### config.mk
export PLATFORM = ihp-sg13g2
export DESIGN_NAME = uart_tx_fifo
export DESIGN_NICKNAME = d
export VERILOG_FILES = /design/src/rtl/uart_pkg.sv /design/src/rtl/sync_fifo.sv /design/src/rtl/uart_tx_fifo.sv
export SDC_FILE = /design/constraint.sdc
export NUM_CORES = 1
export LEC_CHECK = 0
export BUFFER_PORTS_ARGS = -buffer_cell sg13g2_buf_4
export CAP_MARGIN = 15
export CORE_MARGIN = 22
export CORE_UTILIZATION = 60
export DETAILED_ROUTE_END_ITERATION = 16
export PLACE_DENSITY = 0.82
export RECOVER_POWER = 50
export SLEW_MARGIN = 10
export SYNTH_ARGS = -nofsm -noshare
export SYNTH_HDL_FRONTEND = slang
export SYNTH_SLANG_ARGS = --single-unit
### constraint.sdc
create_clock -name i_clk -period 1.8 [get_ports i_clk]
set_clock_uncertainty 0.2 [all_clocks]
set_input_delay 0.36 -clock i_clk [delete_from_list [all_inputs] [get_ports i_clk]]
set_output_delay 0.36 -clock i_clk [all_outputs]
set_load 0.1 [all_outputs]
### src/rtl/uart_pkg.sv
// Shared UART definitions: parity codes, transmitter state encoding and a parameter sanity check.
package uart_pkg;

  localparam int PAR_NONE = 0;
  localparam int PAR_ODD  = 1;
  localparam int PAR_EVEN = 2;

  typedef enum logic [2:0] {
    ST_IDLE,
    ST_START,
    ST_DATA,
    ST_PARITY,
    ST_STOP
  } tx_state_t;

  function automatic bit uart_params_ok(input int data_bits, input int parity,
                                        input int stop_bits, input int baud_inc,
                                        input int baud_mod, input int fifo_depth);
    return (data_bits >= 5) && (data_bits <= 9)
        && (parity >= PAR_NONE) && (parity <= PAR_EVEN)
        && ((stop_bits == 1) || (stop_bits == 2))
        && (baud_inc >= 1) && (baud_inc <= baud_mod)
        && (fifo_depth >= 2) && ((fifo_depth & (fifo_depth - 1)) == 0);
  endfunction

endpackage

### src/rtl/sync_fifo.sv
// Single-clock first-word-fall-through FIFO; shared by the UART transmitter and receiver.
module sync_fifo #(
  parameter int WIDTH = 8,
  parameter int DEPTH = 4
) (
  input  logic                     i_clk,
  input  logic                     i_rst_n,
  input  logic                     i_push,
  input  logic                     i_pop,
  input  logic [WIDTH-1:0]         i_wr_data,
  output logic [WIDTH-1:0]         o_rd_data,
  output logic                     o_full,
  output logic                     o_empty,
  output logic [$clog2(DEPTH):0]   o_level
);

  localparam int AW = $clog2(DEPTH);

  logic [WIDTH-1:0] mem [DEPTH];
  logic [AW-1:0]    wr_ptr;
  logic [AW-1:0]    rd_ptr;
  logic [AW:0]      count;
  logic             do_push;
  logic             do_pop;

  assign o_full    = (count == (AW+1)'(DEPTH));
  assign o_empty   = (count == '0);
  assign o_level   = count;
  assign o_rd_data = mem[rd_ptr];
  assign do_push   = i_push && !o_full;
  assign do_pop    = i_pop && !o_empty;

  // Depth is a power of two, so the pointers wrap naturally.
  always_ff @(posedge i_clk or negedge i_rst_n) begin
    if (!i_rst_n) begin
      wr_ptr <= '0;
      rd_ptr <= '0;
      count  <= '0;
    end else begin
      if (do_push) wr_ptr <= wr_ptr + AW'(1);
      if (do_pop)  rd_ptr <= rd_ptr + AW'(1);
      case ({do_push, do_pop})
        2'b10:   count <= count + (AW+1)'(1);
        2'b01:   count <= count - (AW+1)'(1);
        default: ;
      endcase
    end
  end

  always_ff @(posedge i_clk) begin
    if (do_push) mem[wr_ptr] <= i_wr_data;
  end

endmodule

### src/rtl/uart_tx_fifo.sv
// FIFO-buffered UART transmitter with a fractional baud clock-enable and
// configurable data bits, parity and stop bits; frames go out back-to-back.
module uart_tx_fifo
  import uart_pkg::*;
#(
  parameter int DATA_BITS  = 8,
  parameter int PARITY     = 0,
  parameter int STOP_BITS  = 1,
  parameter int BAUD_INC   = 9,
  parameter int BAUD_MOD   = 1250,
  parameter int FIFO_DEPTH = 4
) (
  input  logic                          i_clk,
  input  logic                          i_rst_n,
  input  logic                          i_valid,
  input  logic [DATA_BITS-1:0]          i_data,
  output logic                          o_ready,
  output logic                          o_busy,
  output logic [$clog2(FIFO_DEPTH):0]   o_level,
  output logic                          o_uart_tx
);

  localparam int ACC_W = $clog2(BAUD_MOD + BAUD_INC);
  localparam int CNT_W = 4;

  if (!uart_params_ok(DATA_BITS, PARITY, STOP_BITS, BAUD_INC, BAUD_MOD, FIFO_DEPTH)) begin : g_bad_params
    $error("uart_tx_fifo: illegal parameter combination");
  end

  logic [ACC_W-1:0]     acc;
  logic [ACC_W:0]       acc_sum;
  logic                 tick;
  logic                 fifo_full;
  logic                 fifo_empty;
  logic                 fifo_pop;
  logic [DATA_BITS-1:0] fifo_data;
  tx_state_t            state;
  logic [DATA_BITS-1:0] shifter;
  logic [CNT_W-1:0]     bit_idx;
  logic                 stop_idx;
  logic                 parity_bit;
  logic                 last_stop;

  assign acc_sum = {1'b0, acc} + (ACC_W+1)'(BAUD_INC);
  assign tick    = (acc_sum >= (ACC_W+1)'(BAUD_MOD));

  // Free-running fractional accumulator; never re-phased by frame activity.
  always_ff @(posedge i_clk or negedge i_rst_n) begin
    if (!i_rst_n) acc <= '0;
    else          acc <= tick ? ACC_W'(acc_sum - (ACC_W+1)'(BAUD_MOD)) : acc_sum[ACC_W-1:0];
  end

  sync_fifo #(
    .WIDTH (DATA_BITS),
    .DEPTH (FIFO_DEPTH)
  ) u_fifo (
    .i_clk     (i_clk),
    .i_rst_n   (i_rst_n),
    .i_push    (i_valid && !fifo_full),
    .i_pop     (fifo_pop),
    .i_wr_data (i_data),
    .o_rd_data (fifo_data),
    .o_full    (fifo_full),
    .o_empty   (fifo_empty),
    .o_level   (o_level)
  );

  assign o_ready   = !fifo_full;
  assign o_busy    = (state != ST_IDLE) || !fifo_empty;
  assign last_stop = (STOP_BITS == 1) || stop_idx;
  assign fifo_pop  = tick && !fifo_empty
                  && ((state == ST_IDLE) || ((state == ST_STOP) && last_stop));

  // A pop always starts a new frame, whether from IDLE or straight out of the last stop bit.
  always_ff @(posedge i_clk or negedge i_rst_n) begin
    if (!i_rst_n) begin
      state      <= ST_IDLE;
      shifter    <= '0;
      bit_idx    <= '0;
      stop_idx   <= 1'b0;
      parity_bit <= 1'b0;
      o_uart_tx  <= 1'b1;
    end else if (tick) begin
      if (fifo_pop) begin
        state      <= ST_START;
        shifter    <= fifo_data;
        parity_bit <= (^fifo_data) ^ (PARITY == PAR_ODD);
        o_uart_tx  <= 1'b0;
      end else begin
        case (state)
          ST_IDLE: o_uart_tx <= 1'b1;
          ST_START: begin
            o_uart_tx <= shifter[0];
            shifter   <= shifter >> 1;
            bit_idx   <= '0;
            state     <= ST_DATA;
          end
          ST_DATA: begin
            if (bit_idx == CNT_W'(DATA_BITS - 1)) begin
              if (PARITY != PAR_NONE) begin
                o_uart_tx <= parity_bit;
                state     <= ST_PARITY;
              end else begin
                o_uart_tx <= 1'b1;
                stop_idx  <= 1'b0;
                state     <= ST_STOP;
              end
            end else begin
              o_uart_tx <= shifter[0];
              shifter   <= shifter >> 1;
              bit_idx   <= bit_idx + CNT_W'(1);
            end
          end
          ST_PARITY: begin
            o_uart_tx <= 1'b1;
            stop_idx  <= 1'b0;
            state     <= ST_STOP;
          end
          ST_STOP: begin
            if (last_stop) state    <= ST_IDLE;
            else           stop_idx <= 1'b1;
          end
          default: state <= ST_IDLE;
        endcase
      end
    end
  end

endmodule

==> impl_summary.log, run 1 <==
[metrics] status: finished with violations
[metrics] failing checks: max-fanout violations
[metrics] width of the chip: ~140 um
[metrics] clock slew seen by the registers of the worst setup and hold paths: approximately 0.03 ns
[metrics] count leader, synth: dfrbpq_1
[metrics] count of cells along the worst register-to-register path: 5
[metrics] Die Y: 143 um
[metrics] final routed wire length divided by cell count: around 23 um
[metrics] tap cell count: 0
[metrics] starting utilization of the core area: 0.632
[metrics] leading area contributor after synthesis: dfrbpq_1
[metrics] unrepaired setup endpoints after global routing: no
[metrics] CTS tree: done
[metrics] global placer's final weighted congestion: roughly 0.48
[metrics] Post-CTS Repair Setup Buffers: 0
[metrics] most common flop cell mapped by yosys: dfrbpq_1
[metrics] vias after detailed routing: around 2200
[metrics] standard cell core area: between 9000 and 10000 sq um
[metrics] worst setup path startpoint: u_fifo.o_level[0]
[metrics] register bit total from synthesis: 66
[metrics] initial DRC count: about 160
[metrics] IR drop worst, VDD: between 5000 and 6000 uV
[metrics] num rows: 25
[metrics] total clock buffers created by CTS: 17
[metrics] power density over the cells: 695 nW/um^2
[metrics] crit path kind: reg2out
[metrics] total global-route track usage: 0.0635
[metrics] highest metal used: Metal4
[metrics] antenna violation net count after detailed routing: 0
[metrics] ranking of synthesized cells by instance count: 66 x dfrbpq_1, 34 x mux2_1, 27 x o21ai_1
[metrics] I/O Buffers: 16
[metrics] Resize count post-CTS: 0
[metrics] Synth top area share: 0.550
[metrics] max capacitance violation total: 0
[metrics] Area after DPL: ~6400 sq um
[metrics] detailed-routed wire length on Metal4: 221 um
[metrics] worst flop-to-flop path startpoint: acc[6]
[metrics] Mean Syn Cell Area: a little over 20 sq um
[metrics] worst hold path stage count: 2
[metrics] largest net degree at the start of global routing: 17
[metrics] actual slew at the worst max-slew pin: 0.432 ns
[metrics] vias per cell: around 6.0
[metrics] Distinct cells, synth: 37
[metrics] clk buf depth: 2
[metrics] count of pins over their slew limit: 0
[metrics] total design power: between 4 and 5 mW
[metrics] top post-synthesis cells by area: dfrbpq_1 55%, mux2_1 11%, mux4_1 5.2%
[metrics] count of endpoints failing hold in the final timing report: 0
[metrics] total routed wire length on the Metal2 layer: roughly 4800 um
[metrics] antenna diode count: 0
[metrics] category of the worst setup path capture point: output pin
[metrics] required time of the worst setup path: ~1.2 ns
[metrics] pins over their fanout limit: 1
[metrics] relative slew slack: 0.828
[metrics] count of mapped cells out of synthesis: about 290
[metrics] final count of negative-setup-slack endpoints: 0
[metrics] CTS Root Buffer Type: buf_4
[metrics] Hold Startpoint: i_data[6]
[metrics] Static Leak: ~210 nW
[metrics] layout cell share with drive strength beyond 1: 0.105
[metrics] register area share after synthesis: 0.550
[metrics] initial antenna violation count: 0
[metrics] startpoint kind of the worst setup timing path: flip-flop
[metrics] global-route wire length before repair: about 14000 um
[metrics] Yosys warnings: 1
[metrics] Syn-to-layout area delta: 15.5%
[metrics] Hold EP: u_fifo.mem[3][6]
[metrics] die area: between 20000 and 25000 sq um
[metrics] TritonCTS sink count: between 60 and 70
[metrics] reg-to-reg setup timing slack: about 0.21 ns
[metrics] CP Data Arrival Time: 1.11 ns
[metrics] H-tree levels: 4
[metrics] Total Neg Setup Slack: 0 ns
[metrics] share of the core filled with cells: 0.730
[metrics] total routed wirelength: between 8000 and 9000 um
[metrics] sum of net half-perimeters after detailed placement: around 6200 um
[metrics] worst-path fanout max: 8
[metrics] final critical-path required period: 1.67 ns
[metrics] number of global-route vias before repair: 2300
[metrics] Hold Crit Class: in2reg
[metrics] final worst-path cycle share: 0.927
[metrics] worst flop-to-flop path endpoint: shifter[4]
[metrics] later-pin clock latency in the skew report: 0.33 ns
[metrics] DR DRC count: 0
[metrics] Post-CTS Hold Buffers: 0
[metrics] Non-Filler Cell Area, Final: between 6000 and 7000 sq um
[metrics] global-route congestion overflow total: 0
[metrics] I/O pin cnt: 17
[metrics] amount of wire on Metal3 after detailed routing: about 3500 um
[metrics] final net count: 371
[metrics] Post-Syn Area: just under 6000 sq um
[metrics] timing-limited maximum frequency: 0.599 GHz
[metrics] first-pass iteration count of the detailed router: 4
[flip-flops by register name, indices dropped and copies added (netlist names)]
name / count
u_fifo.mem: 32
acc: 11
shifter: 8
bit_idx: 4
state: 3
u_fifo.o_level: 3
u_fifo.rd_ptr: 2
u_fifo.wr_ptr: 2
o_uart_tx: 1
[metal layers]
layer,GRT usage,vias up
Metal1,-,1199
Metal2,0.172,980
Metal3,0.0920,40
Metal4,0,0
Metal5,0,-
[critical path, stage by stage, from the launching register on]
cell and delay, ns:
dfrbpq_2 0.22, nor3_1 0.25, nand3b_1 0.15, buf_4 0.17
[how the worst max path moves through the flow]
| stage | end | depth (start not counted) | slack, ns |
|---|---|---|---|
| after CTS | o_busy | 3 | 0.12 |
| final | o_busy | 3 | 0.13 |
| after detailed placement | u_fifo.mem[0][5] | 7 | 0.27 |
| after global routing | o_busy | 3 | 0.07 |
| after global placement | u_fifo.mem[0][5] | 7 | 0.28 |
| after floorplan | o_busy | 2 | 0.04 |
[power breakdown]
group | switching (mW) | internal (mW)
combinational | 0.422 | 0.458
sequential | 0.180 | 2.55
clock | 0.413 | 0.691
[stage by stage]
| stage | hold WS, ns | setup WS, ns | cells |
|---|---|---|---|
| after detailed placement | 0.0772 | 0.268 | 341 |
| after global routing | 0.00750 | 0.0680 | 372 |
| after floorplan | 0.0601 | 0.0390 | 318 |
| final | 0.0350 | 0.132 | 372 |
| after global placement | 0.0790 | 0.281 | 341 |
| after CTS | 0.0176 | 0.119 | 372 |
[placed cells by master (no fill, tap or decap), drive strengths merged, types with 12 or more instances in the layout]
master   n
inv     33
dfrbpq  66
nand2b  13
a22oi   12
nand2   12
tiehi   32
buf     50
xnor2   12
nor2    15
mux2    35
o21ai   27
[kinds of logic (layout without fill, tap and decap cells)]
logic type | count (synthesis) | after routing | share of synthesized area
buffers and inverters | 29 | 83 | 0.0349
multiplexers | 43 | 43 | 0.160
flip-flops | 66 | 66 | 0.550
AND/OR/NAND/NOR | 80 | 80 | 0.127
XOR/XNOR | 15 | 15 | 0.0371
AO/OA/AOI/OAI | 53 | 53 | 0.0892
other | 1 | 32 | 0.00124
[layout make-up]
| type | count | area (sq um) |
|---|---|---|
| clock buffers | 17 | 392 |
| clock inverters | 14 | 76.2 |
| fillers | 381 | 2510 |
| inverters | 19 | 103 |
| multi-input cells | 191 | 2420 |
| flip-flops and latches | 66 | 3240 |
| tie cells | 32 | 232 |
| repair buffers | 33 | 321 |
No activity file was read; power rests on OpenSTA's default activity.
==> run 2, diff against run 1 <==
Settings changed: PLACE_DENSITY 0.82 to 0.85.
==> run 2 against run 1 <==
Net effect: hold slack got worse by 0.0038 ns; global-route usage increased by 0.21 points; count of clock-buffer cells in the layout unchanged; via count increased by 3.8%; die area unchanged; the flow still finishes with violations (max-fanout violations); cell area decreased by 0.24%; critical path depth increased by 1; core utilization decreased by 0.18 points; flip-flop and latch count unchanged; sequential power about the same; sequential share of layout area increased by 0.12 points.
==> impl_summary.log, run 2 (synthesis gave the netlist of run 1 again) <==
[metrics] antenna violation net count after detailed routing: 0
[metrics] flip-flop count of the largest register after layout: 32
[metrics] Hold Crit Class: in2reg
[metrics] sum of net half-perimeters after detailed placement: 6450 um
[metrics] share of power burned in registers: 0.579
[metrics] antenna diode count: 0
[metrics] worst setup path startpoint: u_fifo.o_level[1]
[metrics] Syn-to-layout area delta: 15.2%
[metrics] Static Leak: 204 nW
[metrics] Post-CTS Repair Setup Buffers: 0
[metrics] vias per cell: between 6 and 7
[metrics] worst flop-to-flop path startpoint: acc[6]
[metrics] failing checks: max-fanout violations
[metrics] timing-limited maximum frequency: approximately 0.60 GHz
[metrics] Final Non-Filler Cells: about 370
[metrics] actual slew at the worst max-slew pin: approximately 0.42 ns
[metrics] Placed Instances: 340
[metrics] clk buf depth: 2
[metrics] final critical-path required period: 1.68 ns
[metrics] number of global-route vias before repair: roughly 2300
[metrics] Die Y: approximately 140 um
[metrics] total routed wirelength: between 8000 and 9000 um
[metrics] clock slew seen by the registers of the worst setup and hold paths: 0.03 ns
[metrics] width of the chip: between 100 and 150 um
[metrics] category of the worst setup path capture point: output pin
[metrics] biggest regs: u_fifo.mem (32), acc (11), shifter (8)
[metrics] reg-to-reg setup timing slack: approximately 0.23 ns
[metrics] required time of the worst setup path: 1.24 ns
[metrics] final net count: 370
[metrics] global placer's final weighted congestion: about 0.47
[metrics] Post-CTS Hold Buffers: 0
[metrics] vias after detailed routing: between 2000 and 2500
[metrics] cell-internal power: approximately 3.7 mW
[metrics] initial DRC count: ~130
[metrics] CTS tree: done
[metrics] global-route congestion overflow total: 0
[metrics] leading cell type in the layout, fill and taps excluded: dfrbpq_1
[metrics] global-route wire length before repair: approximately 15000 um
[metrics] H-tree levels: 4
[metrics] total clock buffers created by CTS: 17
[metrics] commonest cells after routing, fill and taps aside: 63 x dfrbpq_1, 34 x mux2_1, 33 x inv_1, 32 x tiehi, 27 x o21ai_1
[metrics] count of endpoints failing hold in the final timing report: 0
[metrics] proportion of total power due to net switching: 0.217
[metrics] count of pins over their slew limit: 0
[metrics] largest net degree at the start of global routing: 17
[metrics] I/O pin cnt: 17
[metrics] capturing instance or port of the critical path: o_busy
[metrics] worst flop-to-flop path endpoint: shifter[0]
[metrics] worst-path fanout max: 7
[metrics] Total Neg Setup Slack: 0 ns
[metrics] die area: around 20000 sq um
[metrics] pins over their fanout limit: 1
[metrics] final count of negative-setup-slack endpoints: 0
[metrics] register bank with the most flops: u_fifo.mem
[metrics] Combinational Power Share: 0.186
[metrics] max capacitance violation total: 0
[metrics] power density over the cells: around 700 nW/um^2
[metrics] total design power: 4.72 mW
[metrics] initial antenna violation count: 0
[metrics] layout cell share with drive strength beyond 1: 0.0997
[metrics] CP Data Arrival Time: around 1.1 ns
[metrics] Sw Pwr: ~1.0 mW
[metrics] tap cell count: 0
[metrics] total global-route track usage: 0.0656
[metrics] status: finished with violations
[metrics] TritonCTS sink count: 66
[metrics] startpoint kind of the worst setup timing path: flip-flop
[metrics] num rows: 25
[metrics] starting utilization of the core area: 0.632
[metrics] Resize count post-CTS: 0
[metrics] standard cell core area: roughly 9300 sq um
[metrics] share of the core filled with cells: 0.728
[metrics] relative slew slack: 0.831
[metrics] I/O Buffers: 16
[metrics] later-pin clock latency in the skew report: approximately 0.33 ns
[metrics] final routed wire length divided by cell count: about 24 um
[metrics] DR DRC count: 0
[metrics] CTS Root Buffer Type: buf_4
[metrics] Clk pwr share: 0.235
[metrics] unrepaired setup endpoints after global routing: no
[metrics] crit path kind: reg2out
[metrics] final worst-path cycle share: 0.933
[metrics] IR drop worst, VDD: slightly below 5000 uV
[metrics] count of cells along the worst register-to-register path: 5
[metrics] first-pass iteration count of the detailed router: 4
==> run 2: worst min-delay path by stage <==
| stage | slack [ns] | start | cells after the start | to |
|---|---|---|---|---|
| global placement | 0.09 | acc[9] | 2 | acc[9] |
| global route | 0.003 | i_data[1] | 2 | u_fifo.mem[3][1] |
| CTS | 0.02 | i_data[1] | 2 | u_fifo.mem[3][1] |
| floorplan | 0.06 | bit_idx[3] | 2 | bit_idx[3] |
| finish | 0.03 | i_data[1] | 2 | u_fifo.mem[3][1] |
| detailed placement | 0.1 | o_uart_tx | 2 | o_uart_tx |
==> run 2: worst max-delay path, stage by stage, from the launching register on <==
cell,delay (ns)
dfrbpq_2,0.22
nor3_1,0.17
buf_1,0.14
nand3b_1,0.10
buf_4,0.16
==> run 2: area by class of cell <==
cell class                 instances  area, sq um
clock buffer                      17          392
clock inverter                    14         76.2
fill                             394         2530
inverter                          19          103
multi-input combinational        191         2410
sequential                        66         3240
tie                               32          232
timing repair buffer              32          312
==> run 2: power groups by stage <==
stage          sequential [mW]  combinational, mW  clock (mW)
2_1_floorplan             2.79              0.609           0
3_3_place_gp              2.74              0.878           0
3_5_place_dp              2.76              0.897           0
4_1_cts                   2.74              0.912        1.12
5_1_grt                   2.77              0.949        1.18
6_report                  2.73              0.878        1.11
==> run 2: stage by stage <==
step / hold WS (ns) / area [sq um] / setup slack, ns
after floorplan: 0.0601 / 6110 / 0.0390
after global routing: 0.00287 / 6770 / 0.0150
final: 0.0311 / 6770 / 0.121
after CTS: 0.0182 / 6820 / 0.0866
after detailed placement: 0.0967 / 6350 / 0.301
after global placement: 0.0904 / 6350 / 0.340
==> run 2: layer usage <==
metal / global-route usage / wire length, um
Metal2: 0.175 / 4950
Metal5: 0 / 0
Metal3: 0.0968 / 3620
Metal4: 0.00117 / 323
==> run 3, diff against run 2 <==
Settings changed: CORE_ASPECT_RATIO set to 1.25.
==> run 3 against run 2 <==
Net effect: the run still ends with max-fanout violations unresolved; sequential power is essentially flat; register-to-register slack lost 0.06 ns; clock power is essentially flat; cell count grew 0.54%; critical path depth shrank 1; combinational power shrank 1%.
==> impl_summary.log, run 3 (synthesis gave the netlist of run 1 again) <==
[metrics] status: finished with violations
[metrics] failing checks: max-fanout violations
[metrics] Total Neg Setup Slack: 0 ns
[metrics] sum of net half-perimeters after detailed placement: 6730 um
[metrics] Die Y: around 150 um
[metrics] worst hold path stage count: 2
[metrics] antenna diode count: 0
[metrics] clk buf depth: 2
[metrics] CTS Root Buffer Type: buf_4
[metrics] CTS tree: done
[metrics] die area: ~20000 sq um
[metrics] final critical-path required period: between 1.5 and 2 ns
[metrics] Static Leak: around 220 nW
[metrics] actual slew at the worst max-slew pin: 0.428 ns
[metrics] count of cells along the worst register-to-register path: 6
[metrics] Post-CTS Repair Setup Buffers: 0
[metrics] register bank with the most flops: u_fifo.mem
[metrics] Syn-to-layout area delta: 15.8%
[metrics] first-pass iteration count of the detailed router: 4
[metrics] timing-limited maximum frequency: ~0.61 GHz
[metrics] detailed-routed wire length on Metal4: 266 um
[metrics] startpoint kind of the worst setup timing path: flip-flop
[metrics] I/O pin cnt: 17
[metrics] Hold Crit Class: in2reg
[metrics] global-route congestion overflow total: 0
[metrics] unrepaired setup endpoints after global routing: no
[metrics] flip-flop count of the largest register after layout: 32
[metrics] total global-route track usage: 0.0659
[metrics] global-route wire length before repair: 14800 um
[metrics] pins over their fanout limit: 1
[metrics] worst-path fanout max: 8
[metrics] IR drop worst, VDD: 8180 uV
[metrics] total clock buffers created by CTS: 17
[metrics] H-tree levels: 4
[metrics] biggest regs: u_fifo.mem (32), acc (11), shifter (8)
[metrics] DR DRC count: 0
[metrics] final routed wire length divided by cell count: 24.7 um
[metrics] width of the chip: 133 um
[metrics] initial antenna violation count: 0
[metrics] num rows: 29
[metrics] relative slew slack: 0.829
[metrics] category of the worst setup path capture point: output pin
[metrics] global placer's final weighted congestion: approximately 0.48
[metrics] TritonCTS sink count: 66
[metrics] starting utilization of the core area: 0.607
[metrics] standard cell core area: between 9000 and 10000 sq um
[metrics] clock slew seen by the registers of the worst setup and hold paths: about 0.030 ns
[metrics] crit path kind: reg2out
[metrics] count of endpoints failing hold in the final timing report: 0
[metrics] final net count: 372
[metrics] later-pin clock latency in the skew report: about 0.33 ns
[metrics] leading cell type in the layout, fill and taps excluded: dfrbpq_1
[metrics] final worst-path cycle share: 0.910
[metrics] initial DRC count: 136
[metrics] max capacitance violation total: 0
[metrics] total routed wirelength: 9200 um
[metrics] count of pins over their slew limit: 0
[metrics] vias after detailed routing: ~2300
[metrics] total routed wire length on the Metal2 layer: approximately 5600 um
[metrics] fill count: between 400 and 500
[metrics] tap cell count: 0
[metrics] CP Data Arrival Time: 1.08 ns
[metrics] I/O Buffers: 16
[metrics] total design power: 4.72 mW
[metrics] final count of negative-setup-slack endpoints: 0
[metrics] largest net degree at the start of global routing: 17
[metrics] power density over the cells: between 600 and 700 nW/um^2
[metrics] vias per cell: about 6.1
[metrics] commonest cells after routing, fill and taps aside: 63 x dfrbpq_1, 34 x mux2_1, 33 x inv_1, 32 x tiehi, 27 x o21ai_1
[metrics] antenna violation net count after detailed routing: 0
[metrics] required time of the worst setup path: around 1.2 ns
[metrics] layout cell share with drive strength beyond 1: 0.102
[metrics] amount of wire on Metal3 after detailed routing: between 3000 and 4000 um
[metrics] number of global-route vias before repair: about 2300
run 3: final cells by class:
type                       instances  area (sq um)  area share
sequential                        66          3240       0.476
multi-input combinational        191          2410       0.355
clock buffer                      17           392      0.0576
timing repair buffer              34           347      0.0509
tie                               32           232      0.0341
inverter                          19           103      0.0152
clock inverter                    14          76.2      0.0112
run 3: worst paths after layout:
kind / startpoint / end / slack, ns
max: u_fifo.o_level[0] / o_busy / 0.16
min: i_data[0] / u_fifo.mem[0][0] / 0.03
max reg2reg: acc[6] / shifter[3] / 0.17
min reg2reg: u_fifo.rd_ptr[1] / u_fifo.rd_ptr[1] / 0.08
max in group asynchronous: i_rst_n / bit_idx[3] / 0.63
min in group asynchronous: i_rst_n / u_fifo.rd_ptr[0] / 0.46
run 3: per-stage QoR:
| step | worst slack [ns] | instances | util | cell area, sq um | hold WS (ns) |
|---|---|---|---|---|---|
| 2_1_floorplan | 0.0390 | 318 | - | 6110 | 0.0601 |
| 3_3_place_gp | 0.323 | 340 | 0.656 | 6350 | 0.0705 |
| 3_5_place_dp | 0.298 | 340 | 0.656 | 6350 | 0.0787 |
| 4_1_cts | 0.112 | 371 | 0.705 | 6820 | 0.0131 |
| 5_1_grt | 0.0448 | 373 | 0.703 | 6800 | 0.000508 |
| 6_report | 0.161 | 373 | 0.703 | 6800 | 0.0314 |
run 3: critical path: stages (launching register included):
cell,delay [ns]
dfrbpq_2,0.22
nor3_1,0.21
nand3b_1,0.15
buf_4,0.17
run 3: report_power, final:
part / switching (mW) / internal, mW
clock: 0.426 / 0.692
combinational: 0.411 / 0.456
sequential: 0.186 / 2.55
run 3: what timing repair did:
item                                   4_1_cts  5_1_grt
endpoints found under the hold margin        0        2
gates resized for setup                      0        0
hold buffers                                 0        2
run 3: per-layer routing:
layer,part of all wire,up-vias,global-route usage
Metal1,-,1193,-
Metal2,0.61,1029,0.199
Metal4,0.029,2,0
Metal3,0.37,55,0.0798
Metal5,0.00065,-,0
